[src/rtl/fht_loader_pkg.sv]
// Shared types and helpers for the FHT bit-reverse frame loader.
// Contents:
//   state_t    - loader FSM states (IDLE, FILL, STREAM, FIN)
//   f_bit_rev  - reverses the low w bits of a row index
//   f_clog2    - ceil(log2(x)), used for the bank counter width
//   f_depth    - frame depth in rows for a given row-address width
package fht_loader_pkg;

    typedef enum logic [1:0] {
        IDLE   = 2'd0,
        FILL   = 2'd1,
        STREAM = 2'd2,
        FIN    = 2'd3
    } state_t;

    // Reverse bit order of the low w bits of x; bits at and above w are returned as 0.
    function automatic logic [31:0] f_bit_rev(input logic [31:0] x, input int unsigned w);
        logic [31:0] r;
        r = '0;
        for (int unsigned i = 0; i < 32; i++) begin
            if (i < w) begin
                r[5'(i)] = x[5'(w - 1 - i)];
            end
        end
        return r;
    endfunction

    function automatic int unsigned f_clog2(input int unsigned x);
        return $clog2(x);
    endfunction

    function automatic int unsigned f_depth(input int unsigned a_bit);
        return 32'd1 << a_bit;
    endfunction

endpackage

[src/rtl/fht_bitrev_loader.sv]
// Copies one FHT result frame from a BANKS-bank source RAM into the serial
// input of the next FHT/IFHT stage. Each source row is read once (linear or
// bit-reversed row order), buffered, and written out one bank per clock,
// gap-free across rows.
//
// Optional build macro: FHT_LOADER_SCALE_EN
//   defined   - output word is scaled by 1/N (N = BANKS * 2**A_BIT) with
//               round-half-up and positive saturation; one extra register
//               on the write side (writes and oDONE one cycle later).
//   undefined - output word is the source word sign-extended by EXT_BIT.
//
// Ports:
//   iCLK      clock
//   iRESET    synchronous reset, active low
//   iSTART    one-cycle start pulse (ignored while oBUSY)
//   iBITREV   row order select, captured with an accepted iSTART
//   oRD_ADDR  source row address shared by all banks
//   iRD_DATA  source row, bank k at [k*D_BIT +: D_BIT], RD_LAT clocks after oRD_ADDR
//   oWE       one-hot destination bank write enable
//   oWR_ADDR  destination row (linear)
//   oWR_DATA  destination word, D_BIT+EXT_BIT wide
//   oBUSY     transfer in progress (FILL, STREAM, FIN)
//   oDONE     one-cycle pulse after the last write
module fht_bitrev_loader
    import fht_loader_pkg::*;
#(
    parameter int unsigned D_BIT   = 18,
    parameter int unsigned EXT_BIT = 0,
    parameter int unsigned A_BIT   = 8,
    parameter int unsigned BANKS   = 4,
    parameter int unsigned RD_LAT  = 2
) (
    input  logic                     iCLK,
    input  logic                     iRESET,
    input  logic                     iSTART,
    input  logic                     iBITREV,
    output logic [A_BIT-1:0]         oRD_ADDR,
    input  logic [BANKS*D_BIT-1:0]   iRD_DATA,
    output logic [BANKS-1:0]         oWE,
    output logic [A_BIT-1:0]         oWR_ADDR,
    output logic [D_BIT+EXT_BIT-1:0] oWR_DATA,
    output logic                     oBUSY,
    output logic                     oDONE
);

    localparam int unsigned DEPTH = f_depth(A_BIT);
    localparam int unsigned CB    = f_clog2(BANKS);
    localparam int unsigned OW    = D_BIT + EXT_BIT;

    localparam logic [CB-1:0]    PH_LAST  = CB'(BANKS - 1);
    localparam logic [CB-1:0]    PH_CAP   = CB'(RD_LAT);
    localparam logic [A_BIT-1:0] ROW_LAST = A_BIT'(DEPTH - 1);

    state_t             state;
    state_t             next_state;

    logic [CB-1:0]      ph;        // cycle phase within a row period, counted from the start edge
    logic [A_BIT-1:0]   rd_row;    // last destination row whose source read was issued
    logic               bitrev_q;
    logic [CB-1:0]      wr_bank;
    logic [A_BIT-1:0]   wr_row;
    logic [D_BIT-1:0]   row_buf [BANKS];

    logic               start_c;
    logic               issue_c;
    logic               capture_c;
    logic               write_c;
    logic               done_c;

    // First write-side register stage
    logic [BANKS-1:0]   we_q;
    logic [A_BIT-1:0]   addr_q;
    logic [OW-1:0]      word_q;
    logic               done_q;

    // Destination row j -> source row
    function automatic logic [A_BIT-1:0] f_row_map(input logic [A_BIT-1:0] j, input logic rev);
        return rev ? A_BIT'(f_bit_rev(32'(j), A_BIT)) : j;
    endfunction

    // State register
    always_ff @(posedge iCLK) begin
        if (!iRESET) begin
            state <= IDLE;
        end else begin
            state <= next_state;
        end
    end

    // Next state and per-cycle control strobes.
    // Reads go out on the last phase of each row period so that the row
    // lands exactly when the previous row's last bank is being written;
    // the capture phase RD_LAT lines up with write bank BANKS-1.
    always_comb begin
        next_state = state;
        start_c    = 1'b0;
        issue_c    = 1'b0;
        capture_c  = 1'b0;
        write_c    = 1'b0;
        done_c     = 1'b0;
        case (state)
            IDLE: begin
                if (iSTART) begin
                    start_c    = 1'b1;
                    next_state = FILL;
                end
            end
            FILL: begin
                issue_c = (ph == PH_LAST) && (rd_row != ROW_LAST);
                if (ph == PH_CAP) begin
                    capture_c  = 1'b1;
                    next_state = STREAM;
                end
            end
            STREAM: begin
                write_c   = 1'b1;
                issue_c   = (ph == PH_LAST) && (rd_row != ROW_LAST);
                capture_c = (ph == PH_CAP) && (wr_row != ROW_LAST);
                if ((wr_row == ROW_LAST) && (wr_bank == PH_LAST)) begin
                    next_state = FIN;
                end
            end
            FIN: begin
                done_c     = 1'b1;
                next_state = IDLE;
            end
            default: begin
                next_state = IDLE;
            end
        endcase
    end

    // Counters, read address and first write stage
    always_ff @(posedge iCLK) begin
        if (!iRESET) begin
            ph       <= '0;
            rd_row   <= '0;
            bitrev_q <= 1'b0;
            wr_bank  <= '0;
            wr_row   <= '0;
            oRD_ADDR <= '0;
            oBUSY    <= 1'b0;
            we_q     <= '0;
            addr_q   <= '0;
            word_q   <= '0;
            done_q   <= 1'b0;
        end else begin
            oBUSY  <= (next_state != IDLE);
            ph     <= start_c ? '0 : ph + CB'(1);
            we_q   <= '0;
            done_q <= done_c;

            if (start_c) begin
                bitrev_q <= iBITREV;
                rd_row   <= '0;
                oRD_ADDR <= f_row_map('0, iBITREV);
                wr_bank  <= '0;
                wr_row   <= '0;
            end

            if (issue_c) begin
                rd_row   <= rd_row + A_BIT'(1);
                oRD_ADDR <= f_row_map(rd_row + A_BIT'(1), bitrev_q);
            end

            if (write_c) begin
                we_q    <= BANKS'(1) << wr_bank;
                addr_q  <= wr_row;
                word_q  <= OW'($signed(row_buf[wr_bank]));
                wr_bank <= wr_bank + CB'(1);
                // Row counter stops on the last row instead of wrapping
                if ((wr_bank == PH_LAST) && (wr_row != ROW_LAST)) begin
                    wr_row <= wr_row + A_BIT'(1);
                end
            end
        end
    end

    // Row buffer: the write stage reads the old row on the capture edge
    always_ff @(posedge iCLK) begin
        if (capture_c) begin
            for (int k = 0; k < int'(BANKS); k++) begin
                row_buf[k] <= iRD_DATA[k*D_BIT +: D_BIT];
            end
        end
    end

`ifdef FHT_LOADER_SCALE_EN
    localparam int unsigned S = A_BIT + CB;
    localparam logic [OW-1:0] RND     = OW'(64'd1 << (S - 1));
    localparam logic [OW-1:0] POS_MAX = {1'b0, {(OW-1){1'b1}}};

    // Round-half-up divide by 2**S; a positive input that overflows on the
    // rounding add is clamped to the largest positive value before the shift.
    function automatic logic [OW-1:0] f_scale(input logic [OW-1:0] x);
        logic [OW-1:0] sum;
        sum = x + RND;
        if (!x[OW-1] && sum[OW-1]) begin
            sum = POS_MAX;
        end
        return OW'($signed(sum) >>> S);
    endfunction

    // Scaling register stage
    always_ff @(posedge iCLK) begin
        if (!iRESET) begin
            oWE      <= '0;
            oWR_ADDR <= '0;
            oWR_DATA <= '0;
            oDONE    <= 1'b0;
        end else begin
            oWE      <= we_q;
            oWR_ADDR <= addr_q;
            oWR_DATA <= f_scale(word_q);
            oDONE    <= done_q;
        end
    end
`else
    assign oWE      = we_q;
    assign oWR_ADDR = addr_q;
    assign oWR_DATA = word_q;
    assign oDONE    = done_q;
`endif

endmodule
[config.mk]
export PLATFORM = ihp-sg13g2
export DESIGN_NAME = fht_bitrev_loader
export DESIGN_NICKNAME = d
export VERILOG_FILES = /design/src/rtl/fht_loader_pkg.sv /design/src/rtl/fht_bitrev_loader.sv
export SDC_FILE = /design/constraint.sdc
export NUM_CORES = 1
export LEC_CHECK = 0
export ABC_AREA = 1
export BUFFER_PORTS_ARGS = -buffer_cell sg13g2_buf_4
export CAP_MARGIN = 5
export CORE_UTILIZATION = 55
export CTS_CLUSTER_DIAMETER = 30
export DETAILED_ROUTE_END_ITERATION = 12
export PLACE_DENSITY = 0.88
export SKIP_LAST_GASP = 1
export SLEW_MARGIN = 5
export SYNTH_ARGS = -nofsm -noshare
export SYNTH_HDL_FRONTEND = slang
export SYNTH_SLANG_ARGS = --single-unit
[constraint.sdc]
create_clock -name iCLK -period 1.7 [get_ports iCLK]
set_input_delay 0.17 -clock iCLK [delete_from_list [all_inputs] [get_ports iCLK]]
set_output_delay 0.17 -clock iCLK [all_outputs]
set_load 0.02 [all_outputs]
==> out/qor.csv, run 1 <==
metric,value,unit
power_density,655,nW/um^2
setup_ws,0.0985,ns
io_buffers,115,
drv_fanout,1,
placed_cell_area,13900,um^2
drive_above_1_share,16.6,%
fillCellCount,580,
pre_cts_ws,0.256,ns
fin_worst_skew,0.0113,ns
cap_violations,0,
synth_xor_area_share,0.518,%
crit_path_top_delay_cell,buf_1,
drv_slew,0,
mostFrequentLayoutCells,"dfrbpq_1 (135), tiehi (135), buf_4 (116)",
grt_pass1_wl,47100,um
gp_congestion,0.528,
drt_first_pass_iters,5,
yosysSeqAreaShare,59.0,%
setup_violations,0,
violations,fanout limit,
fp.dieH,178,um
cts_root_buf,buf_8,
critPathRequiredTime,1.92,ns
synth-compound-area-share,17.5,%
die_w,178,um
path_cells,inv_1 > nor2_1 > inv_1 > o21ai_1 > buf_4 > buf_1 > buf_1 > nand2_1 > o21ai_1,
diodes,0,
synth_comb_area_leader,compound AO/OA/AOI/OAI gates,
clock_latency,0.37,ns
floorplan.initialDensity,56.4,%
coreArea,19900,um^2
start_kind,register,
syn2layout_area_growth,48.1,%
vias,6415,
synthSimpleGateAreaFrac,13.9,%
drcViolationCount,0,
cts_max_level,5,
dp.final_hpwl,16800,um
fin_util,83.6,%
gr-total-overflow,0,
totalWireLength,31200,um
routed_via_density,5.91,
status,"complete, but fails checks",
tritoncts,built,
syn_inst,689,
tightest_slew,0.467,ns
total_leakage_power,382,nW
worstPathMaxFanout,8,
hold_viol_final,0,
min_period_over_period,94.2,%
fp-row-count,37,
hp-class,in2reg,
crit_type,reg2reg,
grt_max_degree,17,
cp_slowest_stage_delay,0.24,ns
drt_iter0_drc,595,
fin_nets,1156,
syn_avg_cell_area,16.3,um^2
tap-cell-count,0,
ys_ff_latch,135,
min_period,1.60,ns
ir_worst_vdd,0.0145,V
clock_path_buffers,3,
worstSetupEndpointType,register,
synthMuxAreaShare,0,%
yosys_warnings,1,
die_area,31600,um^2
ant_nets,0,
cts.sinks,135,
fin_setup_tns,0,ns
fin_total_pwr,0.0109,W
max_slew_margin,81.4,%
design_area,16600,um^2
synth.distinct_cells,26,
grt_pass1_vias,6275,
critPathArrivalTime,1.82,ns
synth_area,11200,um^2
cts_setup_buffers,0,
grt.total_usage,13.5,%
clkTransAtPathRegs,0.02,ns
ios,116,
fmax,624,MHz
antenna_found_initial,0,
wl_per_cell,28.7,um
numCtsBuffers,49,
rsz0062_at_grt,false,
## cell usage after synthesis (all sizes together)
library cell / number / area, um^2
dfrbpq: 135 / 6610
nand2: 108 / 787
inv: 106 / 577
o21ai: 105 / 953
a21oi: 76 / 738
nor2: 48 / 352
buf: 42 / 435
nand3: 25 / 227
a221oi: 18 / 261
nor3: 12 / 116
xnor2: 3 / 43.5
and2: 2 / 18.1
nand2b: 2 / 18.1
nand4: 2 / 21.8
nor2b: 2 / 18.1
a21o: 1 / 12.7
tiehi: 1 / 7.26
xor2: 1 / 14.5
## critical path, delay by kind of cell, from the launching register on
family                 cells  cell delay, ns
AOI/OAI and AO/OA          2            0.25
buffers and inverters      5            0.72
DFF                        1            0.19
and+or+nand+nor            2            0.27
## routing by layer
layer | global-route usage, % | routed length [um] | share of wire [%]
Metal4 | 1.65 | 2980 | 9.6
Metal2 | 37.2 | 16500 | 53
Metal5 | 0 | 24 | 0.077
Metal3 | 17.6 | 11600 | 37
## power by group
group / switching (W) / total, W / internal (W)
Combinational: 0.000631 / 0.00116 / 0.000530
Clock: 0.00125 / 0.00405 / 0.00280
Sequential: 0.000315 / 0.00568 / 0.00536
## per-stage QoR
| step | std cells | hold slack [ns] |
|---|---|---|
| 2_1_floorplan | 823 | 0.259 |
| 5_1_grt | 1085 | 0.0375 |
| 4_1_cts | 1085 | 0.0292 |
| 3_3_place_gp | 956 | 0.277 |
| 3_5_place_dp | 956 | 0.288 |
| 6_report | 1085 | 0.0437 |
## repair_timing
item / CTS / global route
endpoints found under the hold margin: 75 / 0
endpoints found under the setup margin: 0 / 11
gates resized for setup: 0 / 1
hold buffers: 73 / 0
## flip-flops by register name, indices dropped and copies added, names as in the netlist
| signal | cells |
|---|---|
| row_buf | 72 |
| oWR_DATA | 18 |
| oRD_ADDR | 8 |
| oWR_ADDR | 8 |
| rd_row | 8 |
| wr_row | 8 |
| oWE | 4 |
| ph | 2 |
| state | 2 |
| wr_bank | 2 |
| bitrev_q | 1 |
| oBUSY | 1 |
| oDONE | 1 |
## cells by family after synthesis
| kind of cell | Yosys count |
|---|---|
| DFF | 135 |
| other | 1 |
| AOI/OAI and AO/OA | 200 |
| and+or+nand+nor | 201 |
| xor gates and xnor gates | 4 |
| buffers and inverters | 148 |
## worst paths after layout
check / slack, ns / cells past startpoint / endpoint / start
worst max-delay path: 0.1 / 9 / row_buf[3][4] / state[0]
worst min register to register: 0.30 / 2 / row_buf[2][3] / row_buf[2][3]
worst max register to register: 0.1 / 9 / row_buf[3][4] / state[0]
worst min-delay path: 0.04 / 3 / bitrev_q / iBITREV
## area by class of cell
class	instances	area, um^2	share of cell area, %
Clock inverter	7	38.1	0.229
Multi-Input combinational cell	405	3590	21.6
Timing Repair Buffer	248	3310	19.9
Clock buffer	49	1500	9.06
Sequential cell	135	6610	39.8
Inverter	106	577	3.47
Tie cell	135	980	5.90
Note: power is estimated with default switching activity, not from simulation.
==> run 2, diff against run 1 <==
Settings changed: CORE_UTILIZATION 55 to 40, PLACE_DENSITY 0.88 to 0.68.
==> out/qor.csv, run 2 (synthesis results as in run 1) <==
metric,value,unit
status,"complete, but fails checks",
violations,fanout limit,
drt_first_pass_iters,4,
hold_viol_final,0,
min_period_over_period,81.2,%
grt_pass1_wl,36400,um
fp.dieH,202,um
cap_violations,0,
cts.sinks,135,
cpMostUsedCell,nor3_1,
ant_nets,0,
seqCellArea,6610,um^2
largest_reg_flops,72,
fp-row-count,43,
ios,116,
dp.cells,956,
routed_via_density,4.93,
clock_path_buffers,3,
critPathBufInv,1,
drcViolationCount,0,
drv_slew,0,
setup_violations,0,
fin_cells,1087,
power_density,631,nW/um^2
critPathRequiredTime,1.94,ns
drt_iter0_drc,178,
mostFrequentLayoutCells,"dfrbpq_1 (135), tiehi (135), buf_4 (119)",
die_area,41000,um^2
drv_fanout,1,
cts_resized,0,
wl_per_cell,21.3,um
tritoncts,built,
vias,5356,
worstPathMaxFanout,8,
cp_top_family,simple AND/OR/NAND/NOR gates,
grt_pass1_vias,5736,
fillCellCount,1384,
fin_nets,1158,
gp_congestion,0.519,
min_period,1.38,ns
total_leakage_power,785,nW
crit_type,reg2reg,
critPathArrivalTime,1.62,ns
grt_max_degree,17,
tap-cell-count,0,
coreArea,27200,um^2
ir_worst_vdd,0.00849,V
clkTransAtPathRegs,0.02,ns
gr-total-overflow,0,
fin_total_pwr,0.0105,W
fin_worst_skew,0.00429,ns
tightest_slew,0.356,ns
hold_path_depth,4,
fmax,725,MHz
clock_latency,0.37,ns
largest-register,row_buf,
rsz0062_at_grt,false,
cts_root_buf,buf_8,
numCtsBuffers,49,
grt.total_usage,7.68,%
reg2reg_depth,8,
path_cells,nand2_1 > nor3_1 > nand3_1 > nor3_1 > nor2_1 > buf_1 > o21ai_1 > a21oi_2,
start_kind,register,
max_slew_margin,85.8,%
diodes,0,
antenna_found_initial,0,
fin_setup_tns,0,ns
worstSetupEndpointType,register,
cp_slowest_stage_delay,0.25,ns
crit_cells,8,
syn2layout_area_growth,48.7,%
totalWireLength,23200,um
multiInputGateArea,3580,um^2
cts_max_level,5,
floorplan.initialDensity,41.3,%
io_buffers,115,
hp-class,in2reg,
drive_above_1_share,17.5,%
reg.largest.list,"row_buf: 72 flops, oWR_DATA: 18 flops",
crit_path_top_delay_cell,dfrbpq_1,
dp.final_hpwl,17100,um
die_w,202,um
==> run 2: metal layers <==
layer / up-vias / track usage [%] / wire length (um)
Metal1: 3016 / - / -
Metal2: 2299 / 19.1 / 12700
Metal3: 41 / 12.3 / 10200
Metal4: 0 / 0.0324 / 203
Metal5: - / 0 / 0
==> run 2: worst reg2reg max path: stages (launching register included) <==
cell and delay [ns]:
dfrbpq_1 0.25, nand2_1 0.11, nor3_1 0.15, nand3_1 0.14
nor3_1 0.19, nor2_1 0.11, buf_1 0.16, o21ai_1 0.09
a21oi_2 0.08
==> run 2: what timing repair did <==
item | in CTS | in global routing
hold endpoints to repair | 73 | 0
setup endpoints to repair | 0 | 44
hold buffers | 74 | 0
setup buffers | 0 | 1
==> run 2: final cells by class <==
class / instances / share of cell area [%]
inverters: 106 / 3.46
tie cells: 135 / 5.88
clock inverters: 7 / 0.228
repair buffers: 250 / 20.3
multi-input cells: 405 / 21.5
flip-flops and latches: 135 / 39.7
clock buffers: 49 / 9.02
==> run 2: through the flow <==
stage / hold WS (ns) / setup slack (ns) / util (%) / cell area, um^2
3_3_place_gp: 0.271 / 0.195 / 51.2 / 13900
3_5_place_dp: 0.284 / 0.141 / 51.2 / 13900
2_1_floorplan: 0.259 / 0.466 / - / 12200
6_report: 0.167 / 0.320 / 61.4 / 16700
4_1_cts: 0.154 / 0.114 / 61.3 / 16700
5_1_grt: 0.184 / 0.121 / 61.4 / 16700
==> run 2: report_power, final <==
group          switching, W  internal, W
Clock               0.00114      0.00280
Combinational      0.000468     0.000534
Sequential         0.000228      0.00536
==> run 2: final timing paths <==
path,start,endpoint,slack (ns)
max reg2reg,rd_row[0],oRD_ADDR[3],0.32
min,iSTART,wr_row[2],0.17
min reg2reg,ph[0],ph[0],0.29
max,rd_row[0],oRD_ADDR[3],0.32
